--- src/rtl/inverse_cdf_fold_lanes.sv ---
// Multi-lane fold front end of the inverse-normal-CDF pipeline.
// Each unsigned fixed-point sample u is folded into x in (0, HALF] with a
// negate flag (upper half of the distribution), a tail-region flag and a
// clamp flag (u outside (0, ONE) forced to one LSB). A two-entry skid buffer
// keeps full throughput while ready_out comes straight from a flop.
module inverse_cdf_fold_lanes #(
   parameter int          WIDTH     = 32,
   parameter int          QFRAC     = 16,
   parameter int          LANES     = 4,
   parameter int unsigned P_LOW     = 32'h0000_063A,
   parameter int          CNT_WIDTH = 16
) (
   input  logic                     clk,
   input  logic                     rst,
   input  logic                     valid_in,
   output logic                     ready_out,
   input  logic [LANES*WIDTH-1:0]   u,
   output logic                     valid_out,
   input  logic                     ready_in,
   output logic [LANES*WIDTH-1:0]   x,
   output logic [LANES-1:0]         negate,
   output logic [LANES-1:0]         tail,
   output logic [LANES-1:0]         clamp,
   output logic [CNT_WIDTH-1:0]     clamp_cnt
);

   localparam logic [WIDTH-1:0] ONE    = WIDTH'(1) << QFRAC;
   localparam logic [WIDTH-1:0] HALF   = WIDTH'(1) << (QFRAC - 1);
   localparam logic [WIDTH-1:0] PLOW_W = WIDTH'(P_LOW);

   // Number of set bits in a lane flag vector, widened to the counter width.
   function automatic logic [CNT_WIDTH-1:0] popcount(input logic [LANES-1:0] v);
      logic [CNT_WIDTH-1:0] n;
      n = '0;
      for (int i = 0; i < LANES; i++) begin
         n = n + CNT_WIDTH'(v[i]);
      end
      return n;
   endfunction

   // Add that pins at all-ones instead of wrapping.
   function automatic logic [CNT_WIDTH-1:0] sat_add(input logic [CNT_WIDTH-1:0] a,
                                                    input logic [CNT_WIDTH-1:0] b);
      logic [CNT_WIDTH:0] s;
      s = {1'b0, a} + {1'b0, b};
      return s[CNT_WIDTH] ? {CNT_WIDTH{1'b1}} : s[CNT_WIDTH-1:0];
   endfunction

   // Fold result of the vector currently on the input port.
   logic [LANES*WIDTH-1:0] fx;
   logic [LANES-1:0]       fneg, ftail, fclamp;

   // Main (output) entry and skid entry of the buffer.
   logic                   vld_q, vld_d;
   logic [LANES*WIDTH-1:0] x_q, x_d;
   logic [LANES-1:0]       neg_q, neg_d, tail_q, tail_d, clamp_q, clamp_d;
   logic                   skid_vld_q, skid_vld_d;
   logic [LANES*WIDTH-1:0] skid_x_q, skid_x_d;
   logic [LANES-1:0]       skid_neg_q, skid_neg_d, skid_tail_q, skid_tail_d;
   logic [LANES-1:0]       skid_clamp_q, skid_clamp_d;
   logic [CNT_WIDTH-1:0]   cnt_q, cnt_d;

   logic accept, consume;

   assign ready_out = ~skid_vld_q;
   assign accept    = valid_in & ready_out;
   assign consume   = vld_q & ready_in;

   assign valid_out = vld_q;
   assign x         = x_q;
   assign negate    = neg_q;
   assign tail      = tail_q;
   assign clamp     = clamp_q;
   assign clamp_cnt = cnt_q;

   // Per-lane fold: mirror the upper half onto (0, HALF], clamp out-of-range inputs.
   always_comb begin
      logic [WIDTH-1:0] lane_u;
      logic [WIDTH-1:0] lane_x;
      fx     = '0;
      fneg   = '0;
      ftail  = '0;
      fclamp = '0;
      for (int i = 0; i < LANES; i++) begin
         lane_u = u[i*WIDTH +: WIDTH];
         lane_x = lane_u;
         if (lane_u == '0) begin
            lane_x    = WIDTH'(1);
            fclamp[i] = 1'b1;
         end else if (lane_u < HALF) begin
            lane_x = lane_u;
         end else if (lane_u < ONE) begin
            lane_x  = ONE - lane_u;
            fneg[i] = 1'b1;
         end else begin
            lane_x    = WIDTH'(1);
            fneg[i]   = 1'b1;
            fclamp[i] = 1'b1;
         end
         fx[i*WIDTH +: WIDTH] = lane_x;
         ftail[i]             = (lane_x < PLOW_W);
      end
   end

   // Skid-buffer next state: fill main when it frees up, park in skid on stall.
   always_comb begin
      vld_d        = vld_q;
      x_d          = x_q;
      neg_d        = neg_q;
      tail_d       = tail_q;
      clamp_d      = clamp_q;
      skid_vld_d   = skid_vld_q;
      skid_x_d     = skid_x_q;
      skid_neg_d   = skid_neg_q;
      skid_tail_d  = skid_tail_q;
      skid_clamp_d = skid_clamp_q;
      cnt_d        = cnt_q;

      if (skid_vld_q) begin
         // No acceptance possible while skid is full; drain it into main.
         if (consume) begin
            x_d        = skid_x_q;
            neg_d      = skid_neg_q;
            tail_d     = skid_tail_q;
            clamp_d    = skid_clamp_q;
            vld_d      = 1'b1;
            skid_vld_d = 1'b0;
         end
      end else if (accept) begin
         if (!vld_q || ready_in) begin
            x_d     = fx;
            neg_d   = fneg;
            tail_d  = ftail;
            clamp_d = fclamp;
            vld_d   = 1'b1;
         end else begin
            skid_x_d     = fx;
            skid_neg_d   = fneg;
            skid_tail_d  = ftail;
            skid_clamp_d = fclamp;
            skid_vld_d   = 1'b1;
         end
      end else if (consume) begin
         vld_d = 1'b0;
      end

      if (accept) begin
         cnt_d = sat_add(cnt_q, popcount(fclamp));
      end
   end

   // State registers; reset empties both entries and clears the counter.
   always_ff @(posedge clk or posedge rst) begin
      if (rst) begin
         vld_q        <= 1'b0;
         x_q          <= '0;
         neg_q        <= '0;
         tail_q       <= '0;
         clamp_q      <= '0;
         skid_vld_q   <= 1'b0;
         skid_x_q     <= '0;
         skid_neg_q   <= '0;
         skid_tail_q  <= '0;
         skid_clamp_q <= '0;
         cnt_q        <= '0;
      end else begin
         vld_q        <= vld_d;
         x_q          <= x_d;
         neg_q        <= neg_d;
         tail_q       <= tail_d;
         clamp_q      <= clamp_d;
         skid_vld_q   <= skid_vld_d;
         skid_x_q     <= skid_x_d;
         skid_neg_q   <= skid_neg_d;
         skid_tail_q  <= skid_tail_d;
         skid_clamp_q <= skid_clamp_d;
         cnt_q        <= cnt_d;
      end
   end

   // Upstream must hold a stalled vector; this block must hold a stalled output.
   a_in_hold: assert property (@(posedge clk) disable iff (rst)
      valid_in && !ready_out |=> $stable(u) && valid_in);
   a_out_hold: assert property (@(posedge clk) disable iff (rst)
      valid_out && !ready_in |=> $stable({x, negate, tail, clamp}));

endmodule

--- config.mk ---
export PLATFORM = ihp-sg13g2
export DESIGN_NAME = inverse_cdf_fold_lanes
export DESIGN_NICKNAME = d
export VERILOG_FILES = /design/src/rtl/inverse_cdf_fold_lanes.sv
export SDC_FILE = /design/constraint.sdc
export NUM_CORES = 1
export LEC_CHECK = 0
export BUFFER_PORTS_ARGS = -buffer_cell sg13g2_buf_4
export CAP_MARGIN = 20
export CORE_ASPECT_RATIO = 0.7
export CORE_MARGIN = 25
export CORE_UTILIZATION = 40
export DETAILED_ROUTE_END_ITERATION = 8
export MAX_ROUTING_LAYER = Metal4
export PLACE_DENSITY = 0.66
export SLEW_MARGIN = 10
export SYNTH_ARGS = -nofsm -noshare
export SYNTH_HDL_FRONTEND = slang
export SYNTH_SLANG_ARGS = --single-unit
--- constraint.sdc ---
create_clock -name clk -period 12 [get_ports clk]
set_clock_uncertainty 0.05 [all_clocks]
set_input_delay 3 -clock clk [delete_from_list [all_inputs] [get_ports clk]]
set_output_delay 3 -clock clk [all_outputs]
set_load 0.005 [all_outputs]
[After elaboration in Yosys (flattened, before gate mapping)]
Cells that the tools add are included.
Word-level totals
  bits in registers: 298
  bits in latches: 0
  memory bits (writable): 0
  ROM bits: 0
  input port bits: 132
  output and inout port bits: 158
  memories: 0
Cells by class
  add/subtract/negate cells: 8
  multiply operators: 0
  div/mod/pow operators: 0
  magnitude comparators: 12
  eq/ne operators: 2
  shift-type cells: 0
  muxes and demuxes: 58
  bitwise logic cells: 4
  reductions and logical operators: 12
Operators by type and width (count)
  2-to-1 mux 128 bit: 4
  2-to-1 mux 32 bit: 12
  zero test 32 bit: 4
  less-than comparator 32 x 11 -> 1 bit (second input constant): 4
  less-than comparator 32 x 16 -> 1 bit (second input constant): 4
  less-than comparator 32 x 17 -> 1 bit (second input constant): 4
  subtractor 17 x 32 -> 32 bit (first input constant): 4
  2-to-1 mux 4 bit: 12
  2-to-1 mux 1 bit: 29
  adder 16 x 4 -> 17 bit: 1
  2-to-1 mux 16 bit: 1
  AND reduction 3 bit: 3
  nonzero test 2 bit: 3
  adder 3 x 1 -> 4 bit: 1
  adder 2 x 1 -> 3 bit: 1
  != test 3 x 2 -> 1 bit (second input constant): 1
  adder 1 x 1 -> 2 bit: 1
  AND 1 bit: 2
  != test 2 x 1 -> 1 bit (second input constant): 1
  inverter 1 bit: 2
  zero test 1 bit: 1
  logical OR 1 bit: 1

[Depth between registers and ports, before layout]
Gate-level depths: netlist of the first run.
  depth in word-level cells: 9
  depth in mapped cells: 14
  mapped depth without buffers: 9

[Least setup slack after synthesis of the first run]
No wires, ideal clock.
  path kind: input to register
  start: input u[64]
  end: register cnt_q[8] (netlist: clamp_cnt[8])
  data arrival time: 4.433 ns
  data required time: 11.832 ns
  path slack: 7.399 ns
  stages on the path: 13
  path buffers: 5
  path through: buf_4 -> or4_1 -> buf_2 -> nor4_2 -> a21o_1 -> buf_4 -> a21oi_1 -> nor3_2 -> and2_2 -> buf_8 -> buf_16 -> nand3_1 -> mux2_1
Between the ends
  word-level cells in the longest chain between the ends: 8
Ends and longest elaborated chain
  from (decl): RTL line 17  | input logic [LANES*WIDTH-1:0] u,
  less-than comparator 32 x 17 -> 1 bit: RTL line 92  | end else if (lane_u < ONE) begin
  2-to-1 mux 1 bit: RTL line 92
  2-to-1 mux 1 bit: RTL line 90  | end else if (lane_u < HALF) begin
  2-to-1 mux 1 bit *: RTL line 87  | if (lane_u == '0) begin
  adder 2 x 1 -> 3 bit *: RTL line 36  | n = n + CNT_WIDTH'(v[i]);
  adder 3 x 1 -> 4 bit *: RTL line 36
  adder 16 x 4 -> 17 bit *: RTL line 45  | s = {1'b0, a} + {1'b0, b};
  2-to-1 mux 16 bit *: RTL line 46  | return s[CNT_WIDTH] ? {CNT_WIDTH{1'b1}} : s[CNT_WIDTH-1:0];
  to (signal assigned): RTL line 177  | cnt_q <= cnt_d;
  to (decl): RTL line 61  | logic [CNT_WIDTH-1:0] cnt_q, cnt_d;
Every way passes the cells marked *; elsewhere a longest branch is shown, timed or not.
A chain may end at the register's enable or synchronous reset.

[Final worst setup path of the first run]
  start: input u[28]
  end: register cnt_q[5] (netlist: clamp_cnt[5])
Between the ends
  word-level cells in the longest chain between the ends: 9
Ends and longest elaborated chain (RTL line)
  less-than comparator 32 x 17 -> 1 bit: 92
  2-to-1 mux 1 bit: 92
  2-to-1 mux 1 bit: 90
  2-to-1 mux 1 bit *: 87
  adder 1 x 1 -> 2 bit *: 36
  adder 2 x 1 -> 3 bit *: 36
  adder 3 x 1 -> 4 bit *: 36
  adder 16 x 4 -> 17 bit *: 45
  2-to-1 mux 16 bit *: 46
Marks and branches as above.

==> results.tsv, run 1 <==
stage	metric	value	unit
logic_synthesis	avgSynthCellArea	15.1	um2
cts	cts_tree	built	
timing	whs	0.232	ns
power	swShare	22.8	%
cts	cts_resized	0	
timing	final-hold-violation-count	0	
global_routing	grt_max_degree	17	
min_path	min_path_type	reg -> reg	
timing	finalCritPeriodShare	40.4	%
setup_path	startpoint_type	input pin	
cts	numCtsBuffers	49	
timing	timing.final.crit_period	4.84	ns
logic_synthesis	ys_ff_latch	170	
power	finalPower	1.80	mW
power	power_leakage	1480	nW
setup_path	arrival	5.05	ns
drt	wirelength	41100	um
layout	final_nets	1614	
power	pwr-share-clk	32.7	%
layout	drive_gt1_share	19.6	%
timing	slew_violations	0	
job	drv_cap	0	
timing	setup_viol	0	
timing	setup_tns	0	ns
power	p_switching	0.410	mW
global_routing	antenna_found_initial	0	
setup_path	required	12.20	ns
logic_synthesis	synth_cell_types	37	
die	fp.coreArea	43800	um2
placement	gp_congestion	0.735	
layout	fin_cells	1490	
power	peakVddDrop	1860	uV
die	tapCellCount	0	
die	fp.dieH	227	um
run_status	violations	max-fanout violations	
cts	cts_setup_buffers	0	
placement	place_inst	1431	
logic_synthesis	synth.area.top_cells	dfrbpq_1 47%, o21ai_1 8.9%, nand2_1 7.0%	
logic_synthesis	synth.cell_area	17900	um2
cts	cts.clk_slew.worst_paths	0.02	ns
cts	worstSkewPairLatency	0.37	ns
setup_path	endpoint_kind	flip-flop	
logic_synthesis	yosysTopAreaCell	dfrbpq_1	
timing	slew_headroom	80.0	%
global_routing	grt_first_pass_wirelength	62900	um
logic_synthesis	postSynthCellCount	1182	
layout	syn2layout_area_growth	27.0	%
cts	postCtsHoldBufs	0	
drt	vias_per_cell	5.78	
drt	wl_per_cell	27.6	um
global_routing	overflow	0	
drt	ant_nets	0	
cts	htreeDepth	5	
drt	firstDrtPassIters	6	
placement	place_ws	6.80	ns
cts	cts_root_buf	buf_8	
power	combPwrFrac	18.5	%
cts	clock_sinks	170	
drt	first_iter_violations	356	
die	start_util	40.8	%
global_routing	grt_pass1_vias	9250	
logic_synthesis	synth_top_cell_area_share	46.5	%
global_routing	grt_usage	10.7	%
run_status	run_status	finished with violations	
setup_path	crit_fanout	8	
die	core.rowCount	46	
power	power_density	79.2	nW/um2
timing	drv_fanout	1	
die	die_area	68700	um2
timing	finalWorstSetupSlack	7.16	ns
logic_synthesis	seq_area_frac_synth	46.5	%
timing	worst_pin_slew	0.501	ns
die	io_pins	290	
power	intPower	1.39	mW
timing	rsz0062_at_grt	no	
timing	max_freq	206	MHz
setup_path	critical_path_class	in -> reg	
placement	dp_hpwl	33900	um
cts	cts_buffer_depth	3	
power	p_seq_share	48.9	%
layout	num_antenna_cells	0	
die	die_x	303	um
logic_synthesis	synth_ff_type	dfrbpq_1	
logic_synthesis	ys_warn_count	1	
logic_synthesis	synth_common_cells	176 x o21ai_1, 173 x nand2_1, 170 x dfrbpq_1	
placement	numPortBuffers	225	
logic_synthesis	synth_most_common_cell	o21ai_1	
drt	drc	0	
drt	vias	8611	
-- final timing paths --
check	slack (ns)	depth (start not counted)	start	to
max in group asynchronous	7.80	8	rst	x[39]
min in group asynchronous	2.81	2	rst	x[73]
worst max-delay path	7.16	11	u[28]	clamp_cnt[5]
worst max register to register	9.81	11	skid_vld_q	x[67]
worst min-delay path	0.23	2	skid_x_q[76]	skid_x_q[76]
worst min register to register	0.23	2	skid_x_q[76]	skid_x_q[76]
-- layout make-up --
type / instances / area, um2
repair buffers: 344 / 4130
inverters: 15 / 81.6
tie cells: 64 / 464
clock inverters: 10 / 54.4
multi-input cells: 838 / 8170
flip-flops and latches: 170 / 8330
fillers: 2464 / 21100
clock buffers: 49 / 1500
-- routing by layer --
| layer | wire, um | GRT usage, % | up-vias |
|---|---|---|---|
| Metal5 | 0 | - | - |
| Metal4 | 214 | 0 | 0 |
| Metal3 | 18900 | 13.2 | 62 |
| Metal2 | 21900 | 18.2 | 3901 |
| Metal1 | - | - | 4648 |
-- cell families (layout without fill, tap and decap cells) --
| group | Yosys count | after routing | synth area share, % |
|---|---|---|---|
| AOI/OAI and AO/OA | 279 | 279 | 14.5 |
| xor gates and xnor gates | 60 | 60 | 4.87 |
| buffers and inverters | 173 | 418 | 7.78 |
| DFF | 170 | 170 | 46.5 |
| muxes | 37 | 37 | 3.75 |
| other | 1 | 64 | 0.0406 |
| and+or+nand+nor | 462 | 462 | 22.5 |
-- metrics by stage --
| step | cell area, um2 | util, % |
|---|---|---|
| 2_1_floorplan | 18400 | - |
| 3_3_place_gp | 21200 | 48.3 |
| 3_5_place_dp | 21200 | 48.3 |
| 4_1_cts | 22700 | 51.9 |
| 5_1_grt | 22700 | 51.9 |
| 6_report | 22700 | 51.9 |
-- sequential cells by signal, indices dropped and copies added, names as in the netlist --
register      flops
valid_out         1
x                64
tail              4
clamp_cnt        16
skid_vld_q        1
skid_tail_q       4
skid_neg_q        4
clamp             4
skid_x_q         64
skid_clamp_q      4
negate            4
-- placed cells by master (no fill, tap or decap) --
cell type,synthesis,routed
nand3b_1,3,3
or3_1,11,11
a21oi_1,86,86
and3_1,5,5
nand4_1,17,17
a22oi_1,5,5
or2_1,12,12
a221oi_1,1,1
nand2_1,173,173
nor3_1,28,28
tielo,1,64
o21ai_1,176,176
dfrbpq_1,170,170
inv_1,15,25
nor3_2,7,7
and2_1,12,12
nor2_1,92,92
nor4_1,27,27
buf_1,139,119
nor2b_1,5,5
a21o_1,7,7
buf_8,3,33
nand2_2,2,2
and4_1,8,8
nand3_1,18,18
a21oi_2,4,4
mux2_1,37,37
or4_1,6,6
buf_4,9,225
nor4_2,3,3
xnor2_1,42,42
buf_16,1,16
nor2_2,1,1
nand2b_1,31,31
xor2_1,18,18
and2_2,1,1
-- power groups by stage --
stage | clock [mW] | combinational, mW | sequential [mW]
finish | 0.587 | 0.332 | 0.879
detailed placement | 0 | 0.334 | 0.887
global route | 0.619 | 0.372 | 0.885
global placement | 0 | 0.331 | 0.885
CTS | 0.593 | 0.336 | 0.880
floorplan | 0 | 0.202 | 0.883
-- worst max-delay path, stage by stage --
cell	delay [ns]
buf_4	0.06
nor4_1	0.23
nand4_1	0.49
a21oi_2	0.34
nand3_1	0.13
a21oi_1	0.18
nor3_2	0.10
and2_2	0.13
buf_1	0.15
nand4_1	0.09
mux2_1	0.16
Note: power is estimated with default switching activity, not from simulation.
==> run 2: changes to the inputs <==
Settings changed: PLACE_DENSITY 0.66 to 0.68.
Clock period 12 ns to 4.25 ns, I/O delays scaled along.
==> run 2 against run 1 <==
The flow still finishes with violations (max-fanout violations). Core utilization about the same. Critical path depth unchanged. Design area about the same. Count of clock-buffer cells in the layout unchanged. Flip-flop and latch count unchanged. Non-clock buffer count down 2. Sequential power rose to 2.8 times the previous value. Worst hold slack about the same. Clock power rose to 2.8 times the previous value. Critical path type unchanged. Highest routed layer unchanged.
==> results.tsv, run 2 (same netlist as run 1, synthesis figures left out) <==
stage	metric	value	unit
run_status	run_status	finished with violations	
run_status	violations	max-fanout violations	
timing	slew_headroom	83.7	%
drt	vias	8563	
timing	rsz0062_at_grt	no	
placement	place_inst	1429	
die	fp.coreArea	43800	um2
global_routing	grt_max_degree	17	
drt	wl_metal4	169	um
setup_path	crit_fanout	8	
job	drv_cap	0	
power	peakVddDrop	2830	uV
drt	wirelength	41100	um
placement	place_ws	1.05	ns
cts	numCtsBuffers	49	
layout	final_common_cell	buf_4	
layout	final_nets	1612	
cts	cts_buffer_depth	3	
cts	htreeDepth	5	
layout	num_antenna_cells	0	
placement	dp_hpwl	34000	um
drt	wl_per_cell	27.6	um
layout	drive_gt1_share	19.8	%
drt	drt-metal2-wl	22200	um
drt	firstDrtPassIters	4	
layout	fin_cells	1488	
die	die_area	68700	um2
cts	cts.clk_slew.worst_paths	0.03	ns
placement	gp_congestion	0.736	
global_routing	grt_pass1_vias	9145	
setup_path	critical_path_class	in -> reg	
setup_path	endpoint_kind	flip-flop	
die	io_pins	290	
min_path	min_path_type	reg -> reg	
timing	final-hold-violation-count	0	
timing	drv_fanout	1	
global_routing	antenna_found_initial	0	
cts	cts_tree	built	
die	start_util	40.8	%
cts	cts_resized	0	
cts	postCtsHoldBufs	0	
drt	vias_per_cell	5.75	
timing	setup_viol	0	
drt	ant_nets	0	
die	core.rowCount	46	
cts	worstSkewPairLatency	0.37	ns
global_routing	grt_first_pass_wirelength	62700	um
timing	slew_violations	0	
setup_path	startpoint_type	input pin	
global_routing	grt_usage	10.7	%
timing	max_freq	354	MHz
setup_path	required	4.45	ns
drt	wl_metal3	18700	um
power	power_leakage	1480	nW
timing	finalCritPeriodShare	66.4	%
timing	worst_pin_slew	0.409	ns
global_routing	overflow	0	
placement	numPortBuffers	225	
layout	final_cell_mix	225 x buf_4, 176 x o21ai_1, 173 x nand2_1	
cts	cts_root_buf	buf_8	
die	fp.dieH	227	um
layout	syn2layout_area_growth	27.0	%
die	tapCellCount	0	
cts	clock_sinks	170	
timing	timing.final.crit_period	2.82	ns
timing	setup_tns	0	ns
drt	drc	0	
timing	finalWorstSetupSlack	1.43	ns
cts	cts_setup_buffers	0	
die	die_x	303	um
setup_path	arrival	3.02	ns
power	power_density	223	nW/um2
drt	first_iter_violations	346	
run 2: changes by cell type in the layout (fill, tap and decap cells not counted), sizes merged:
cell / change
buf: -2
run 2: stage by stage:
step | total power [mW] | area, um2 | utilization (%) | hold WS [ns]
6_report | 5.08 | 22700 | 51.9 | 0.232
5_1_grt | 5.30 | 22700 | 51.9 | 0.245
4_1_cts | 5.11 | 22700 | 51.9 | 0.234
3_5_place_dp | 3.45 | 21200 | 48.3 | 0.227
3_3_place_gp | 3.43 | 21200 | 48.3 | 0.221
2_1_floorplan | 3.06 | 18400 | - | 0.213
run 2: final timing paths:
path | slack [ns] | end | depth (start not counted) | start
max in group asynchronous | 2.19 | x[106] | 6 | rst
hold / removal | 0.23 | skid_x_q[12] | 2 | skid_x_q[12]
hold reg to reg | 0.23 | skid_x_q[12] | 2 | skid_x_q[12]
min in group asynchronous | 1.04 | x[45] | 2 | rst
setup / recovery | 1.43 | clamp_cnt[14] | 11 | u[112]
setup reg to reg | 2.37 | x[40] | 9 | skid_vld_q
run 2: area by class of cell:
cell class                 instances  area [um2]
clock buffer                      49        1500
clock inverter                    10        54.4
fill                            2480       21100
multi-input combinational        838        8170
inverter                          15        81.6
timing repair buffer             342        4120
sequential                       170        8330
tie                               64         464
run 2: worst max-delay path, cell delays in order:
cell and delay (ns):
buf_4 0.06, nor4_1 0.16, nand4_1 0.40, a21oi_2 0.38, a21oi_2 0.14, o21ai_1 0.18
nand3_1 0.12, and2_2 0.15, buf_1 0.13, nand3_1 0.07, mux2_1 0.16
run 2: routing by layer:
layer   share of wire [%]  vias to the layer above  GRT usage [%]
Metal5                  0                        -              -
Metal4               0.41                        0              0
Metal3                 46                       52           13.0
Metal2                 54                     3874           18.6
Metal1                  -                     4637              -
run 2: report_power, final:
group | switching, mW | internal, mW
clock | 0.533 | 1.12
sequential | 0.0818 | 2.40
combinational | 0.541 | 0.391
==> run 3: changes to the inputs <==
Clock period 4.25 ns to 2.5 ns, I/O delays scaled along.
==> run 3 against run 2 <==
The run still ends with max-fanout violations unresolved. Non-clock buffer count is 31 higher. Worst hold slack worse by 0.0018 ns. Worst setup slack worse by 0.94 ns. First-iteration DRC count is 23% lower. Register-to-register slack worse by 1.6 ns. Power is 71% higher. Core utilization is 0.56 points higher. Sequential share of layout area is 0.39 points lower. Count of clock-buffer cells in the layout stayed put. Via count is 1.5% higher. Critical path type unchanged.
==> results.tsv, run 3 (same netlist as run 1, synthesis figures left out) <==
stage	metric	value	unit
layout	post-route-cell-area	23000	um2
power	combPwrFrac	18.8	%
die	start_util	40.8	%
cts	cts_tree	built	
cts	postCtsHoldBufs	0	
power	swShare	22.9	%
timing	drv_fanout	1	
cts	worstSkewPairLatency	0.37	ns
power	power_leakage	1450	nW
die	tapCellCount	0	
drt	wirelength	42200	um
power	p_seq_share	48.7	%
run_status	run_status	finished with violations	
timing	slew_headroom	85.4	%
global_routing	grtUsagemetal4	0	%
die	fp.coreArea	43800	um2
setup_path	endpoint_kind	flip-flop	
min_path	holdCritStartpoint	skid_neg_q[2]	
placement	dp_hpwl	35100	um
placement	postPlaceCellArea	21400	um2
power	power_density	378	nW/um2
global_routing	grt_first_pass_wirelength	64600	um
power	peakVddDrop	8600	uV
drt	firstDrtPassIters	4	
setup_path	required	2.71	ns
global_routing	overflow	0	
global_routing	use_metal3	13.5	%
setup_path	arrival	2.22	ns
cts	clock_sinks	170	
global_routing	grt_pass1_vias	9245	
cts	cts_root_buf	buf_8	
setup_path	worstRegToRegCells	8	
global_routing	antenna_found_initial	0	
timing	finalCritPeriodShare	80.5	%
cts	cts_resized	0	
timing	max_freq	497	MHz
power	pwr-share-clk	32.5	%
die	io_pins	290	
min_path	whs_path_depth	2	
die	die_area	68700	um2
power	p_switching	1.99	mW
drt	vias	8688	
drt	vias_per_cell	5.72	
placement	numPortBuffers	225	
cts	cts_setup_buffers	0	
setup_path	startpoint_type	input pin	
setup_path	critical_path_class	in -> reg	
layout	drive_gt1_share	19.7	%
layout	fin_cells	1519	
layout	nFillCells	2532	
global_routing	grt_usage	11.0	%
global_routing	grt_max_degree	17	
timing	worst_pin_slew	0.365	ns
timing	setup_tns	0	ns
drt	wl_per_cell	27.8	um
placement	place_inst	1460	
min_path	holdPathEnd	skid_neg_q[2]	
timing	whs	0.230	ns
placement	place_ws	0.0513	ns
global_routing	top_usage_layer	Metal2	
cts	htreeDepth	5	
run_status	violations	max-fanout violations	
layout	num_antenna_cells	0	
global_routing	use_metal2	19.0	%
die	fp.dieH	227	um
drt	ant_nets	0	
cts	cts_buffer_depth	3	
cts	cts.clk_slew.worst_paths	0.03	ns
layout	final_common_cell	buf_4	
setup_path	reg2reg_from	skid_vld_q	
timing	timing.final.crit_period	2.01	ns
die	core.rowCount	46	
layout	syn2layout_area_growth	28.3	%
die	die_x	303	um
timing	setup_viol	0	
timing	finalWorstSetupSlack	0.487	ns
setup_path	reg2reg_to	x[44]	
setup_path	reg2reg_slack	0.77	ns
layout	final_nets	1643	
timing	slew_violations	0	
min_path	min_path_type	reg -> reg	
setup_path	crit_fanout	7	
timing	final-hold-violation-count	0	
drt	drc	0	
job	drv_cap	0	
power	intPower	6.69	mW
cts	numCtsBuffers	49	
timing	rsz0062_at_grt	no	
layout	final_cell_mix	227 x buf_4, 176 x o21ai_1, 173 x nand2_1	
drt	first_iter_violations	266	
placement	gp_congestion	0.731	
-- run 3: changes by cell type in the layout (fill, tap and decap cells not counted) --
cell   change
buf_4      +2
inv_1      -1
buf_2      +2
inv_2      +1
buf_1     +27
-- run 3: worst max-delay path by stage --
| stage | startpoint | end | slack [ns] | depth (start not counted) |
|---|---|---|---|---|
| 2_1_floorplan | rst | clamp[0] | 0.15 | 1 |
| 3_3_place_gp | u[64] | clamp_cnt[4] | 0.09 | 10 |
| 3_5_place_dp | u[64] | clamp_cnt[4] | 0.05 | 10 |
| 4_1_cts | u[64] | clamp_cnt[4] | 0.46 | 10 |
| 5_1_grt | u[64] | clamp_cnt[4] | 0.34 | 10 |
| 6_report | u[64] | clamp_cnt[4] | 0.49 | 10 |
-- run 3: metrics by stage --
step / utilization, % / power (mW)
after global placement: 48.9 / 5.87
after detailed placement: 48.9 / 5.90
after CTS: 52.4 / 8.73
final: 52.4 / 8.68
after floorplan: - / 5.19
after global routing: 52.4 / 9.06
-- run 3: worst max-delay path: stages --
cell,delay (ns)
buf_4,0.07
or4_1,0.23
nor4_2,0.16
a21o_1,0.27
a21oi_1,0.16
nor3_2,0.14
and2_2,0.18
buf_1,0.12
nand3_1,0.11
mux2_1,0.15
-- run 3: area by class of cell --
cell class	count	area (um2)	area share (%)
multi-input cells	838	8170	35.6
repair buffers	373	4360	19.0
inverters	15	83.5	0.363
flip-flops and latches	170	8330	36.3
tie cells	64	464	2.02
clock buffers	49	1500	6.55
clock inverters	10	54.4	0.237
-- run 3: power by group through the flow --
stage          Sequential, mW  Clock (mW)  Combinational, mW
5_1_grt                  4.25        2.98               1.83
2_1_floorplan            4.22           0              0.971
3_3_place_gp             4.26           0               1.61
6_report                 4.22        2.82               1.64
3_5_place_dp             4.26           0               1.64
4_1_cts                  4.23        2.85               1.65
-- run 3: layer usage --
layer | wire length, um | part of all wire [%] | vias up
Metal5 | 0 | 0 | -
Metal4 | 312 | 0.74 | 0
Metal3 | 19400 | 46 | 68
Metal2 | 22500 | 53 | 3914
Metal1 | - | - | 4706
